<file path="src/rtl/lander_pkg.sv">
// Shared types and ASCII constants for the lander telemetry serialiser.
// LANDER_TELEM_CHECKSUM_EN selects the 34-byte frame with "*HH" checksum.
package lander_pkg;

   typedef enum logic [1:0] {IDLE, SEND, WAIT} telem_t;

   localparam logic [7:0] CH_PLUS   = 8'h2B;
   localparam logic [7:0] CH_MINUS  = 8'h2D;
   localparam logic [7:0] CH_ZERO   = 8'h30;
   localparam logic [7:0] CH_SPACE  = 8'h20;
   localparam logic [7:0] CH_STAR   = 8'h2A;
   localparam logic [7:0] CH_LAND   = 8'h4C;
   localparam logic [7:0] CH_FAIL   = 8'h58;
   localparam logic [7:0] CH_NOMINAL = 8'h2E;
   localparam logic [7:0] CH_CR     = 8'h0D;
   localparam logic [7:0] CH_LF     = 8'h0A;

   // Field letters indexed by field number: 0=A, 1=V, 2=F, 3=T.
   localparam logic [3:0][7:0] FIELD_CH = {8'h54, 8'h46, 8'h56, 8'h41};

   localparam int LINE_BYTES_PLAIN = 31;
   localparam int LINE_BYTES_CSUM  = 34;
   localparam int STATUS_IDX       = 28;

`ifdef LANDER_TELEM_CHECKSUM_EN
   localparam int FRAME_BYTES = LINE_BYTES_CSUM;
`else
   localparam int FRAME_BYTES = LINE_BYTES_PLAIN;
`endif

   function automatic logic [7:0] hex_char(input logic [3:0] n);
      return (n < 4'd10) ? (8'h30 + {4'b0, n}) : (8'h37 + {4'b0, n});
   endfunction

endpackage

</file>
<file path="src/rtl/lander_telemetry_tx_bcd_fmt.sv">
// Formats one signed 4-digit BCD field into a sign char and four ASCII digits.
module bcd_field_fmt
   import lander_pkg::*;
(
   input  logic [15:0]     val_i,
   output logic [7:0]      sign_o,
   output logic [3:0][7:0] digit_o
);

   logic       neg;
   logic       carry;
   logic [3:0] nib;
   logic [4:0] sum;

   // Negative values: nines-complement each digit, then ripple a +1 in BCD.
   always_comb begin
      neg     = val_i[15];
      carry   = neg;
      nib     = 4'd0;
      sum     = 5'd0;
      sign_o  = neg ? CH_MINUS : CH_PLUS;
      digit_o = '0;
      for (int i = 0; i < 4; i++) begin
         nib = neg ? (4'd9 - val_i[4*i +: 4]) : val_i[4*i +: 4];
         sum = {1'b0, nib} + {4'b0, carry};
         if (sum == 5'd10) begin
            digit_o[i] = CH_ZERO;
            carry      = 1'b1;
         end else begin
            digit_o[i] = CH_ZERO + {4'b0, sum[3:0]};
            carry      = 1'b0;
         end
      end
   end

endmodule

</file>
<file path="src/rtl/lander_telemetry_tx.sv">
// Snapshots lander state and sends it as an ASCII line over the UART TX handshake.
// Define LANDER_TELEM_CHECKSUM_EN to append "*HH" (XOR of bytes 0..28) before CR LF.
module lander_telemetry_tx
   import lander_pkg::*;
#(
   parameter int LINE_BYTES = 31
) (
   input  logic        clk_i,
   input  logic        rst_n_i,
   input  logic        sample_i,
   input  logic [15:0] alt_i,
   input  logic [15:0] vel_i,
   input  logic [15:0] fuel_i,
   input  logic [15:0] thrust_i,
   input  logic        land_i,
   input  logic        fail_i,
   input  logic        txready_i,
   output logic [7:0]  txdata_o,
   output logic        txclk_o,
   output logic        busy_o,
   output logic        frame_done_o,
   output telem_t      state_o
);

`ifdef LANDER_TELEM_CHECKSUM_EN
   localparam int FRAME_LEN = LINE_BYTES + (LINE_BYTES_CSUM - LINE_BYTES_PLAIN);
   logic [7:0] csum_q;
`else
   localparam int FRAME_LEN = LINE_BYTES;
`endif
   localparam logic [5:0] LAST_IDX = 6'(FRAME_LEN - 1);

   telem_t            state_q;
   logic [5:0]        idx_q;
   logic [3:0][15:0]  val_q;
   logic              land_q, fail_q;
   logic [7:0]        txdata_q;
   logic              txclk_q, busy_q, frame_done_q;
   logic [7:0]        char_d;
   logic [7:0]        sgn [4];
   logic [3:0][7:0]   dig [4];

   for (genvar g = 0; g < 4; g++) begin : g_fmt
      bcd_field_fmt u_fmt (.val_i(val_q[g]), .sign_o(sgn[g]), .digit_o(dig[g]));
   end

   // Fields occupy 7-byte slots: letter, sign, four digits, space.
   always_comb begin
      char_d = 8'h00;
      for (int f = 0; f < 4; f++) begin
         for (int k = 0; k < 7; k++) begin
            if (idx_q == 6'(7*f + k)) begin
               case (k)
                  0:       char_d = FIELD_CH[f];
                  1:       char_d = sgn[f];
                  6:       char_d = CH_SPACE;
                  default: char_d = dig[f][5-k];
               endcase
            end
         end
      end
      if (idx_q == 6'(STATUS_IDX))
         char_d = land_q ? CH_LAND : (fail_q ? CH_FAIL : CH_NOMINAL);
`ifdef LANDER_TELEM_CHECKSUM_EN
      case (idx_q)
         6'd29:   char_d = CH_STAR;
         6'd30:   char_d = hex_char(csum_q[7:4]);
         6'd31:   char_d = hex_char(csum_q[3:0]);
         6'd32:   char_d = CH_CR;
         6'd33:   char_d = CH_LF;
         default: ;
      endcase
`else
      case (idx_q)
         6'd29:   char_d = CH_CR;
         6'd30:   char_d = CH_LF;
         default: ;
      endcase
`endif
   end

   always_ff @(posedge clk_i) begin
      if (!rst_n_i) begin
         state_q      <= IDLE;
         idx_q        <= '0;
         val_q        <= '0;
         land_q       <= 1'b0;
         fail_q       <= 1'b0;
         txdata_q     <= 8'h00;
         txclk_q      <= 1'b0;
         busy_q       <= 1'b0;
         frame_done_q <= 1'b0;
`ifdef LANDER_TELEM_CHECKSUM_EN
         csum_q       <= 8'h00;
`endif
      end else begin
         txclk_q      <= 1'b0;
         frame_done_q <= 1'b0;
         case (state_q)
            IDLE: begin
               // A request coinciding with frame_done belongs to the old frame.
               if (sample_i && !frame_done_q) begin
                  val_q   <= {thrust_i, fuel_i, vel_i, alt_i};
                  land_q  <= land_i;
                  fail_q  <= fail_i;
                  idx_q   <= '0;
                  busy_q  <= 1'b1;
                  state_q <= SEND;
`ifdef LANDER_TELEM_CHECKSUM_EN
                  csum_q  <= 8'h00;
`endif
               end
            end
            SEND: begin
               if (txready_i) begin
                  txdata_q <= char_d;
                  txclk_q  <= 1'b1;
                  state_q  <= WAIT;
`ifdef LANDER_TELEM_CHECKSUM_EN
                  if (idx_q <= 6'(STATUS_IDX)) csum_q <= csum_q ^ char_d;
`endif
               end
            end
            WAIT: begin
               if (!txready_i) begin
                  if (idx_q == LAST_IDX) begin
                     state_q      <= IDLE;
                     busy_q       <= 1'b0;
                     frame_done_q <= 1'b1;
                  end else begin
                     idx_q   <= idx_q + 6'd1;
                     state_q <= SEND;
                  end
               end
            end
            default: state_q <= IDLE;
         endcase
      end
   end

   assign txdata_o     = txdata_q;
   assign txclk_o      = txclk_q;
   assign busy_o       = busy_q;
   assign frame_done_o = frame_done_q;
   assign state_o      = state_q;

endmodule
</file>
<file path="config.mk">
export PLATFORM = ihp-sg13g2
export DESIGN_NAME = lander_telemetry_tx
export DESIGN_NICKNAME = d
export VERILOG_FILES = /design/src/rtl/lander_pkg.sv /design/src/rtl/lander_telemetry_tx_bcd_fmt.sv /design/src/rtl/lander_telemetry_tx.sv
export SDC_FILE = /design/constraint.sdc
export NUM_CORES = 1
export LEC_CHECK = 0
export ABC_AREA = 1
export BUFFER_PORTS_ARGS = -buffer_cell sg13g2_buf_2
export CAP_MARGIN = 20
export CORE_ASPECT_RATIO = 0.75
export CORE_UTILIZATION = 25
export DETAILED_ROUTE_END_ITERATION = 12
export PLACE_DENSITY = 0.42
export SLEW_MARGIN = 20
export SYNTH_ARGS = -nofsm -noshare
export SYNTH_HDL_FRONTEND = slang
export SYNTH_SLANG_ARGS = --single-unit
</file>
<file path="constraint.sdc">
create_clock -name clk_i -period 2.25 [get_ports clk_i]
set_input_delay 0.1125 -clock clk_i [delete_from_list [all_inputs] [get_ports clk_i]]
set_output_delay 0.1125 -clock clk_i [all_outputs]
set_load 0.02 [all_outputs]
</file>
==> flow_summary_export.csv, run 1 <==
group,metric,value,unit
status,status,"complete, but fails checks",
status,failed_checks,"max-fanout violations",
layout,area_growth,29.4,%
die,taps,0,
yosys,yosysMostFrequentCell,"inv_1",
sta,slew_headroom,0.832,
place,hpwl,23900,um
power,p_sw,1.03,mW
power,p_clk_frac,0.351,
place,place_area,13000,um2
die,die_y,218,um
die,dieArea,60900,um2
setup_path,start_kind,"flip-flop",
power,sequentialPowerShare,0.490,
die,rows,48,
global_route,grt_util_metal4,0,
setup_path,max_stage_delay,0.25,ns
layout,register_area,4130,um2
sta,hold_viol_final,0,
sta,hold_slack,0.0257,ns
sta,setup_tns,0,ns
power,p_comb_frac,0.159,
power,p_leak,1890,nW
place,post-place-ws,-0.0797,ns
route,drc,0,
clock_tree,ctsLongestPathBuffers,2,
layout,antenna-diode-count,0,
global_route,metal3_usage,0.120,
die,die_width,279,um
layout,fin_area,14500,um2
layout,multi_input_area,6030,um2
global_route,antenna_found_initial,0,
setup_path,crit_arrival,2.33,ns
setup_path,cp_slowest_cell,"dfrbpq_2",
yosys,synthFlopType,"dfrbpq_1",
yosys,synth_common_cells,"inv_1 (126), nand2_1 (121), a21oi_1 (91)",
clock_tree,cts_tree,"built",
yosys,synth_cell_types,36,
yosys,synth_cells,883,
clock_tree,cts_sinks,84,
die,core_area,44200,um2
yosys,synthesis.area,11200,um2
global_route,grt_pass1_vias,6856,
route,drt-initial-drc-count,212,
clock_tree,htree_levels,4,
global_route,grt_pass1_wl,43600,um
sta,setup_slack,0.103,ns
clock_tree,numCtsBuffers,17,
place,finalWeightedCongestion,0.522,
worst_hold_path,hold_path_class,"input port to flip-flop",
sta,setup_violations,0,
route,wire_per_inst,23.7,um
global_route,grt_max_degree,17,
sta,rsz0062_at_grt,"yes",
sta,skew,0.00618,ns
setup_path,critPathKind,"flip-flop to flip-flop",
sta,fmax,0.466,GHz
global_route,use_metal2,0.130,
sta,drv_fanout,1,
clock_tree,cts_root_buf,"buf_8",
global_route,top_usage_layer,"Metal2",
die,ios,83,
layout,layout-drive-gt1-share,0.158,
clock_tree,clk_pin_slew,0.03,ns
power,power.density,316,nW/um2
global_route,grtUsageTotal,0.0626,
route,vias,6367,
setup_path,path_max_fanout,6,
clock_tree,clk_latency,0.30,ns
yosys,ys_top_cells_by_area,"dfrbpq_1 (37%), nand2_1 (7.8%), a21oi_1 (7.4%)",
setup_path,endpoint_kind,"flip-flop",
layout,fin_util,0.327,
power,total_power,4.57,mW
sta,finalCriticalPeriod,2.15,ns
power,peakVddDrop,0.00353,V
yosys,yosys_register_bits,84,
yosys,synth_area_per_cell,12.7,um2
setup_path,crit_required,2.44,ns
global_route,grt.overflow.total,0,
yosys,synth_warnings,1,
power,sw_frac_of_total,0.224,
yosys,synth.top_cell.area_share,0.368,
die,initial_core_util,0.253,
run,max-cap-violations,0,
power,p_int,3.54,mW
yosys,synth_top_area_cell,"dfrbpq_1",
sta,slew_violations,0,
layout,nFillCells,3118,
yosys,ys_seq_area_frac,0.368,
sta,worst_slew_pin_slew,0.421,ns
setup_path,crit_chain,"buf_1 -> xor2_1 -> nand3_1 -> nand2_1 -> nand2_2 -> nor3_2 -> xnor2_1 -> nand2_2 -> nor2_2 -> nand4_1 -> xnor2_1 -> nand2_1 -> nand3_1 -> a221oi_1 -> buf_2 -> nor2_2",
place,place_inst,1126,
route,routed_wirelength,28400,um
place,portBuffers,81,
route,vias_per_cell,5.31,
layout,nets,1260,
sta,period_share,0.954,
layout,layout.cells.non_filler,1200,
route,dr.pass1.iters,4,
route,ant_nets,0,
[cells by family after synthesis]
logic type | after synthesis | share of synthesized area
compound gates | 192 | 0.160
simple gates | 394 | 0.311
flops | 84 | 0.368
xor+xnor | 47 | 0.0610
other cells | 2 | 0.00130
buf+inv | 164 | 0.0986
[layout by cell type, fill, tap and decap left out, types with 2 or more instances in the layout]
master and instances:
nor3_2 8, inv_8 2, nor2_2 19, xnor2_1 44, a221oi_1 4, nor2_1 62, inv_2 2, buf_1 123
dfrbpq_1 77, nand4_1 23, and2_1 8, nand2_2 40, a22oi_1 10, nand2b_1 6, o21ai_1 85, buf_16 16
nor3_1 22, nand3_1 73, tiehi 84, and3_1 2, inv_1 138, buf_4 3, dlygate4sd3_1 26, dfrbpq_2 7
nor2b_1 2, nand3b_1 10, nand2_1 107, nor4_1 8, buf_2 86, a21oi_1 91, xor2_1 3
[power by group through the flow]
stage / Combinational [mW] / Clock, mW / Sequential (mW)
floorplan: 0.467 / 0 / 2.24
global placement: 0.679 / 0 / 2.26
detailed placement: 0.678 / 0 / 2.26
CTS: 0.701 / 1.65 / 2.24
global route: 0.823 / 1.71 / 2.25
finish: 0.726 / 1.60 / 2.24
[flip-flops by register name, summed over array words and instances, names as in the netlist]
signal	cells
busy_o	1
fail_q	1
frame_done_o	1
idx_q	6
land_q	1
state_o	2
txclk_o	1
txdata_o	7
val_q	64
[area by class of cell]
class / count / area share
multi-input cells: 633 / 0.417
flip-flops and latches: 84 / 0.285
repair buffers: 238 / 0.148
clock buffers: 17 / 0.0517
inverters: 131 / 0.0516
tie cells: 85 / 0.0426
clock inverters: 12 / 0.00451
[layer usage]
metal   share of wire  wire length, um  up-vias
Metal5         0.0012               34        -
Metal3           0.51            14400       51
Metal1              -                -     3527
Metal4          0.013              382        2
Metal2           0.48            13600     2787
[worst max-delay path: cells and delay by family, from the launching register on]
family / cells / cell delay [ns]
AOI/OAI and AO/OA: 1 / 0.11
xor gates and xnor gates: 3 / 0.47
buffers and inverters: 2 / 0.23
DFF: 1 / 0.25
and+or+nand+nor: 10 / 0.98
[worst paths after layout]
check | slack (ns) | start | endpoint | cells past startpoint
setup / recovery | 0.10 | val_q[47] | txdata_o[2] | 16
hold / removal | 0.03 | alt_i[4] | val_q[4] | 3
setup reg to reg | 0.10 | val_q[47] | txdata_o[2] | 16
hold reg to reg | 0.29 | val_q[40] | val_q[40] | 2
[repair_timing]
action                                  in CTS  in global routing
setup buffers                                0                 20
pin swaps                                    0                 36
gates resized for setup                      1                 25
endpoints found under the setup margin       4                  4
hold buffers                                19                  7
endpoints found under the hold margin       19                  7
Note: power is estimated with default switching activity, not from simulation.
==> run 2: changes to the inputs <==
CORE_UTILIZATION = 41   (was 25)
PLACE_DENSITY = 0.63   (was 0.42)
==> run 2 against run 1 <==
The flow still finishes with violations (max-fanout violations). Wire length is 9.4% lower. Sequential share of layout area up 1.1 points. First-iteration DRC count rose by 93%. Maximum frequency is 4.3% lower. Utilization increased by 20 points. Power is 1.0% lower. Critical path depth grew 4. Setup slack lost 0.096 ns. Count of clock-buffer cells in the layout is the same. Combinational power shrank 4.5%. Hold slack worse by 0.0075 ns. Die area fell by 34%.
==> flow_summary_export.csv, run 2 (synthesized netlist as in run 1, its figures left out) <==
group,metric,value,unit
status,status,"complete, but fails checks",
status,failed_checks,"max-fanout violations",
route,wl_metal3,12400,um
layout,area_growth,24.7,%
layout,regMostFlops,"val_q",
layout,layout.cells.non_filler,1149,
sta,rsz0062_at_grt,"yes",
clock_tree,numCtsBuffers,17,
setup_path,start_kind,"flip-flop",
clock_tree,cts_sinks,84,
layout,final_common_cell,"inv_1",
power,p_int,3.52,mW
die,taps,0,
clock_tree,clk_pin_slew,0.03,ns
global_route,grt.overflow.total,0,
layout,fin_area,13900,um2
worst_hold_path,min_path_cells,3,
die,core_area,26600,um2
setup_path,endpoint_kind,"flip-flop",
run,max-cap-violations,0,
layout,layout_common_cells,"inv_1 (137), nand2_1 (106), a21oi_1 (91)",
setup_path,rr_worst_depth,20,
power,p_sw,1.00,mW
die,rows,37,
setup_path,crit_arrival,2.43,ns
layout,nets,1209,
route,vias_per_cell,5.51,
clock_tree,cts_root_buf,"buf_8",
layout,nFillCells,1621,
sta,slew_headroom,0.831,
global_route,grt_pass1_wl,39200,um
worst_hold_path,hold_path_class,"input port to flip-flop",
sta,hold_slack,0.0181,ns
sta,fmax,0.446,GHz
route,dr.pass1.iters,4,
sta,period_share,0.997,
die,die_y,178,um
clock_tree,ctsLongestPathBuffers,2,
sta,setup_violations,0,
power,total_power,4.53,mW
route,wl_metal4,642,um
route,drc,0,
global_route,grt_max_degree,17,
sta,skew,0.00565,ns
global_route,grt_pass1_vias,6464,
sta,hold_viol_final,0,
power,peakVddDrop,0.00839,V
die,die_width,226,um
setup_path,critPathKind,"flip-flop to flip-flop",
layout,layout-drive-gt1-share,0.164,
power,p_leak,847,nW
sta,worst_slew_pin_slew,0.423,ns
power,p_comb_frac,0.153,
global_route,antenna_found_initial,0,
layout,multi_input_area,6020,um2
setup_path,crit_required,2.44,ns
power,power.density,324,nW/um2
die,initial_core_util,0.421,
place,place_inst,1072,
power,sw_frac_of_total,0.222,
route,ant_nets,0,
route,drt-initial-drc-count,410,
layout,register_area,4130,um2
clock_tree,cts_tree,"built",
route,wl_metal2,12700,um
route,wire_per_inst,22.4,um
power,sequentialPowerShare,0.496,
die,ios,83,
route,vias,6328,
layout,largest_reg_flops,64,
route,routed_wirelength,25800,um
sta,slew_violations,0,
die,dieArea,40200,um2
place,finalWeightedCongestion,0.507,
global_route,grtUsageTotal,0.0847,
clock_tree,htree_levels,4,
place,place_area,12600,um2
sta,drv_fanout,1,
layout,antenna-diode-count,0,
place,hpwl,20900,um
sta,finalCriticalPeriod,2.24,ns
power,p_clk_frac,0.351,
clock_tree,clk_latency,0.30,ns
setup_path,path_max_fanout,4,
place,portBuffers,81,
run 2: cell types whose count changed in the layout (fill, tap and decap cells not counted), sizes merged:
cell / delta
buf: -35
dlygate4sd3: -16
run 2: power groups by stage:
stage | logic, mW | registers [mW] | clock network (mW)
4_1_cts | 0.643 | 2.24 | 1.62
3_5_place_dp | 0.629 | 2.26 | 0
3_3_place_gp | 0.621 | 2.26 | 0
5_1_grt | 0.777 | 2.26 | 1.68
6_report | 0.693 | 2.24 | 1.59
2_1_floorplan | 0.467 | 2.24 | 0
run 2: routing by layer:
| layer | up-vias | track usage | share of wire |
|---|---|---|---|
| Metal1 | 3424 | - | - |
| Metal5 | - | 0 | 0.000078 |
| Metal4 | 2 | 0 | 0.025 |
| Metal2 | 2792 | 0.191 | 0.49 |
| Metal3 | 110 | 0.152 | 0.48 |
run 2: cell type report:
class | instances | area share
flip-flops and latches | 84 | 0.296
clock inverters | 12 | 0.00468
clock buffers | 17 | 0.0537
tie cells | 85 | 0.0442
multi-input cells | 633 | 0.432
repair buffers | 187 | 0.116
inverters | 131 | 0.0537
run 2: path summary, 6_finish.rpt:
| path | start | to | slack, ns |
|---|---|---|---|
| setup / recovery | val_q[32] | txdata_o[1] | 0.007 |
| hold / removal | vel_i[12] | val_q[28] | 0.02 |
| setup reg to reg | val_q[32] | txdata_o[1] | 0.007 |
| hold reg to reg | val_q[8] | val_q[8] | 0.30 |
run 2: critical path, stage by stage (launching register included):
cell and delay, ns:
dfrbpq_2 0.20, inv_1 0.07, nand2_2 0.07, nor3_2 0.15, nand3_1 0.19, nand2_1 0.08
nand2_2 0.08, nor3_2 0.17, xnor2_1 0.15, nand2_2 0.08, nor2_2 0.10, buf_1 0.09
nand3_1 0.10, nand2_1 0.09, nand3_1 0.10, nor2_2 0.08, nand2_1 0.05, nand3_1 0.05
nand3_1 0.10, nor2_2 0.09, nor2b_2 0.03
run 2: stage by stage:
step	setup WS [ns]	setup TNS [ns]	utilization
finish	0.00711	0	0.525
global route	-0.126	-0.325	0.525
CTS	0.00493	0	0.510
detailed placement	-0.0688	-0.176	0.474
global placement	0.00519	0	0.474
floorplan	0.305	0	-
run 2: repair_timing:
| action | in CTS | in global routing |
|---|---|---|
| setup endpoints to repair | 3 | 4 |
| setup buffers | 0 | 38 |
| endpoints found under the hold margin | 9 | 1 |
| pin swaps | 0 | 41 |
| hold buffers | 9 | 1 |
| gates resized for setup | 3 | 25 |
==> run 3: changes to the inputs <==
ABC_AREA = 0   (was 1)
PLACE_DENSITY = 0.62   (was 0.63)
==> run 3 against run 2 <==
First-iteration DRC count increased by 35%. Via count increased by 31%. Count of clock-buffer cells in the layout unchanged. Sequential cell count unchanged. Sequential power about the same. The flow still finishes with violations (max-fanout violations). Maximum frequency increased by 12%. Die area increased by 20%. Largest cell class unchanged.
==> flow_summary_export.csv, run 3 <==
group,metric,value,unit
status,status,"complete, but fails checks",
status,failed_checks,"max-fanout violations",
sta,hold_viol_final,0,
clock_tree,cts_root_buf,"buf_8",
die,die_width,248,um
layout,regMostFlops,"val_q",
sta,rsz0062_at_grt,"no",
power,total_power,4.52,mW
yosys,synthesis.area,14000,um2
power,p_sw,0.973,mW
yosys,synth_cells,1120,
route,dr.pass1.iters,4,
power,p_int,3.54,mW
layout,nets,1427,
power,p_clk_frac,0.355,
sta,slew_violations,0,
die,taps,0,
die,rows,41,
setup_path,path_max_fanout,8,
yosys,synth_top_area_cell,"dfrbpq_1",
route,ant_nets,0,
sta,skew,0.0115,ns
sta,setup_slack,0.243,ns
sta,finalCriticalPeriod,2.01,ns
route,vias,8265,
clock_tree,cts_sinks,84,
clock_tree,ctsLongestPathBuffers,2,
clock_tree,htree_levels,4,
global_route,grt_pass1_vias,8357,
die,dieArea,48400,um2
layout,antenna-diode-count,0,
layout,final_common_cell,"nand2_1",
place,post-place-ws,0.291,ns
layout,area_growth,20.9,%
route,drc,0,
yosys,synth_warnings,1,
route,vias_per_cell,6.05,
power,p_leak,1080,nW
run,max-cap-violations,0,
yosys,yosysMostFrequentCell,"nand2_1",
yosys,ys_top_cells_by_area,"dfrbpq_1 (29%), a21oi_1 (7.1%), nand2_1 (6.2%)",
global_route,grt.overflow.total,0,
route,drt-initial-drc-count,555,
place,portBuffers,81,
sta,period_share,0.892,
yosys,synth_cell_types,38,
worst_hold_path,hold_path_class,"input port to flip-flop",
route,wire_per_inst,24.1,um
sta,worst_slew_pin_slew,0.608,ns
sta,drv_fanout,1,
place,finalWeightedCongestion,0.533,
power,p_comb_frac,0.156,
place,hpwl,26000,um
route,routed_wirelength,32900,um
global_route,antenna_found_initial,0,
layout,fin_util,0.513,
global_route,grt_max_degree,17,
clock_tree,cts_tree,"built",
setup_path,endpoint_kind,"flip-flop",
layout,nFillCells,1995,
yosys,synth.top_cell.area_share,0.294,
layout,largest_reg_flops,64,
die,ios,83,
clock_tree,clk_pin_slew,0.03,ns
layout,layout_common_cells,"nand2_1 (120), a21oi_1 (110), buf_1 (105)",
global_route,grt_pass1_wl,52200,um
sta,fmax,0.498,GHz
yosys,ys_seq_area_frac,0.294,
setup_path,crit_required,2.44,ns
yosys,synth_area_per_cell,12.5,um2
sta,hold_slack,0.0329,ns
power,sw_frac_of_total,0.215,
sta,setup_tns,0,ns
die,die_y,195,um
setup_path,critPathKind,"flip-flop to flip-flop",
layout,layout-drive-gt1-share,0.0849,
clock_tree,clk_latency,0.31,ns
clock_tree,numCtsBuffers,17,
yosys,synth_common_cells,"nand2_1 (120), a21oi_1 (110), nand2b_1 (94)",
setup_path,crit_arrival,2.19,ns
power,sequentialPowerShare,0.488,
sta,setup_violations,0,
power,power.density,267,nW/um2
yosys,synthFlopType,"dfrbpq_1",
setup_path,start_kind,"flip-flop",
power,peakVddDrop,0.0111,V
die,initial_core_util,0.425,
yosys,yosys_register_bits,84,
sta,slew_headroom,0.757,
global_route,grtUsageTotal,0.0900,
die,core_area,33000,um2
[run 3: changes by cell type in the layout (fill, tap and decap cells not counted), moves of 18 or more]
| cell | previous run | this run |
|---|---|---|
| and2_1 | 8 | 30 |
| or2_1 | 0 | 18 |
| nor2b_1 | 2 | 28 |
| nor4_1 | 9 | 27 |
| a21oi_1 | 91 | 110 |
| nand2b_1 | 6 | 94 |
| nand2_2 | 41 | 0 |
| dlygate4sd3_1 | 10 | 66 |
| inv_1 | 137 | 53 |
| nor3_1 | 22 | 43 |
| nand3_1 | 73 | 50 |
[run 3: cells by family (layout without fill, tap and decap cells)]
group / Yosys count / after routing / synth area share
simple gates: 556 / 556 / 0.358
compound gates: 239 / 239 / 0.169
buf+inv: 163 / 327 / 0.0954
flops: 84 / 84 / 0.294
xor+xnor: 61 / 61 / 0.0633
mux: 15 / 15 / 0.0194
other cells: 2 / 85 / 0.00104
[run 3: power groups by stage]
| stage | registers, mW | clock network (mW) | logic (mW) |
|---|---|---|---|
| after floorplan | 2.18 | 0 | 0.507 |
| after global placement | 2.22 | 0 | 0.625 |
| after detailed placement | 2.22 | 0 | 0.626 |
| after CTS | 2.21 | 1.64 | 0.699 |
| after global routing | 2.22 | 1.71 | 0.779 |
| final | 2.21 | 1.60 | 0.706 |
[run 3: final timing paths]
kind	cells after the start	from	slack [ns]	to
worst max-delay path	10	val_q[31]	0.24	txdata_o[1]
worst min-delay path	3	fail_i	0.03	fail_q
worst max register to register	10	val_q[31]	0.24	txdata_o[1]
worst min register to register	2	busy_o	0.30	busy_o
[run 3: layout make-up]
class                           instances  area, um2  share of cell area
Inverter                               41        223              0.0132
Tie cell                               85        617              0.0365
Sequential cell                        84       4120               0.243
Timing Repair Buffer                  257       2620               0.155
Multi-Input combinational cell        871       8530               0.504
Clock buffer                           17        749              0.0443
Clock inverter                         12       65.3             0.00386
[run 3: per-stage QoR]
step,cells,cell area [um2]
floorplan,1203,14600
global placement,1272,15000
detailed placement,1272,15000
CTS,1367,16900
global route,1367,16900
finish,1367,16900
[run 3: what timing repair did]
item | in CTS | in global routing
setup buffers | 0 | 0
hold buffers | 66 | 0
endpoints found under the hold margin | 66 | 0
resized for setup | 0 | 0
[run 3: layer usage]
metal	wire length [um]	track usage	up-vias
Metal2	15600	0.198	3741
Metal5	323	0.00229	-
Metal3	16000	0.161	217
Metal4	947	0.00133	23
Metal1	-	-	4284
[run 3: worst max-delay path, stage by stage (launching register included)]
cell,delay (ns)
dfrbpq_1,0.25
nor2b_1,0.15
a22oi_1,0.16
o21ai_1,0.12
nand3_1,0.33
a22oi_1,0.17
nand3b_1,0.17
buf_1,0.16
a21oi_1,0.08
or4_1,0.23
a21oi_2,0.07
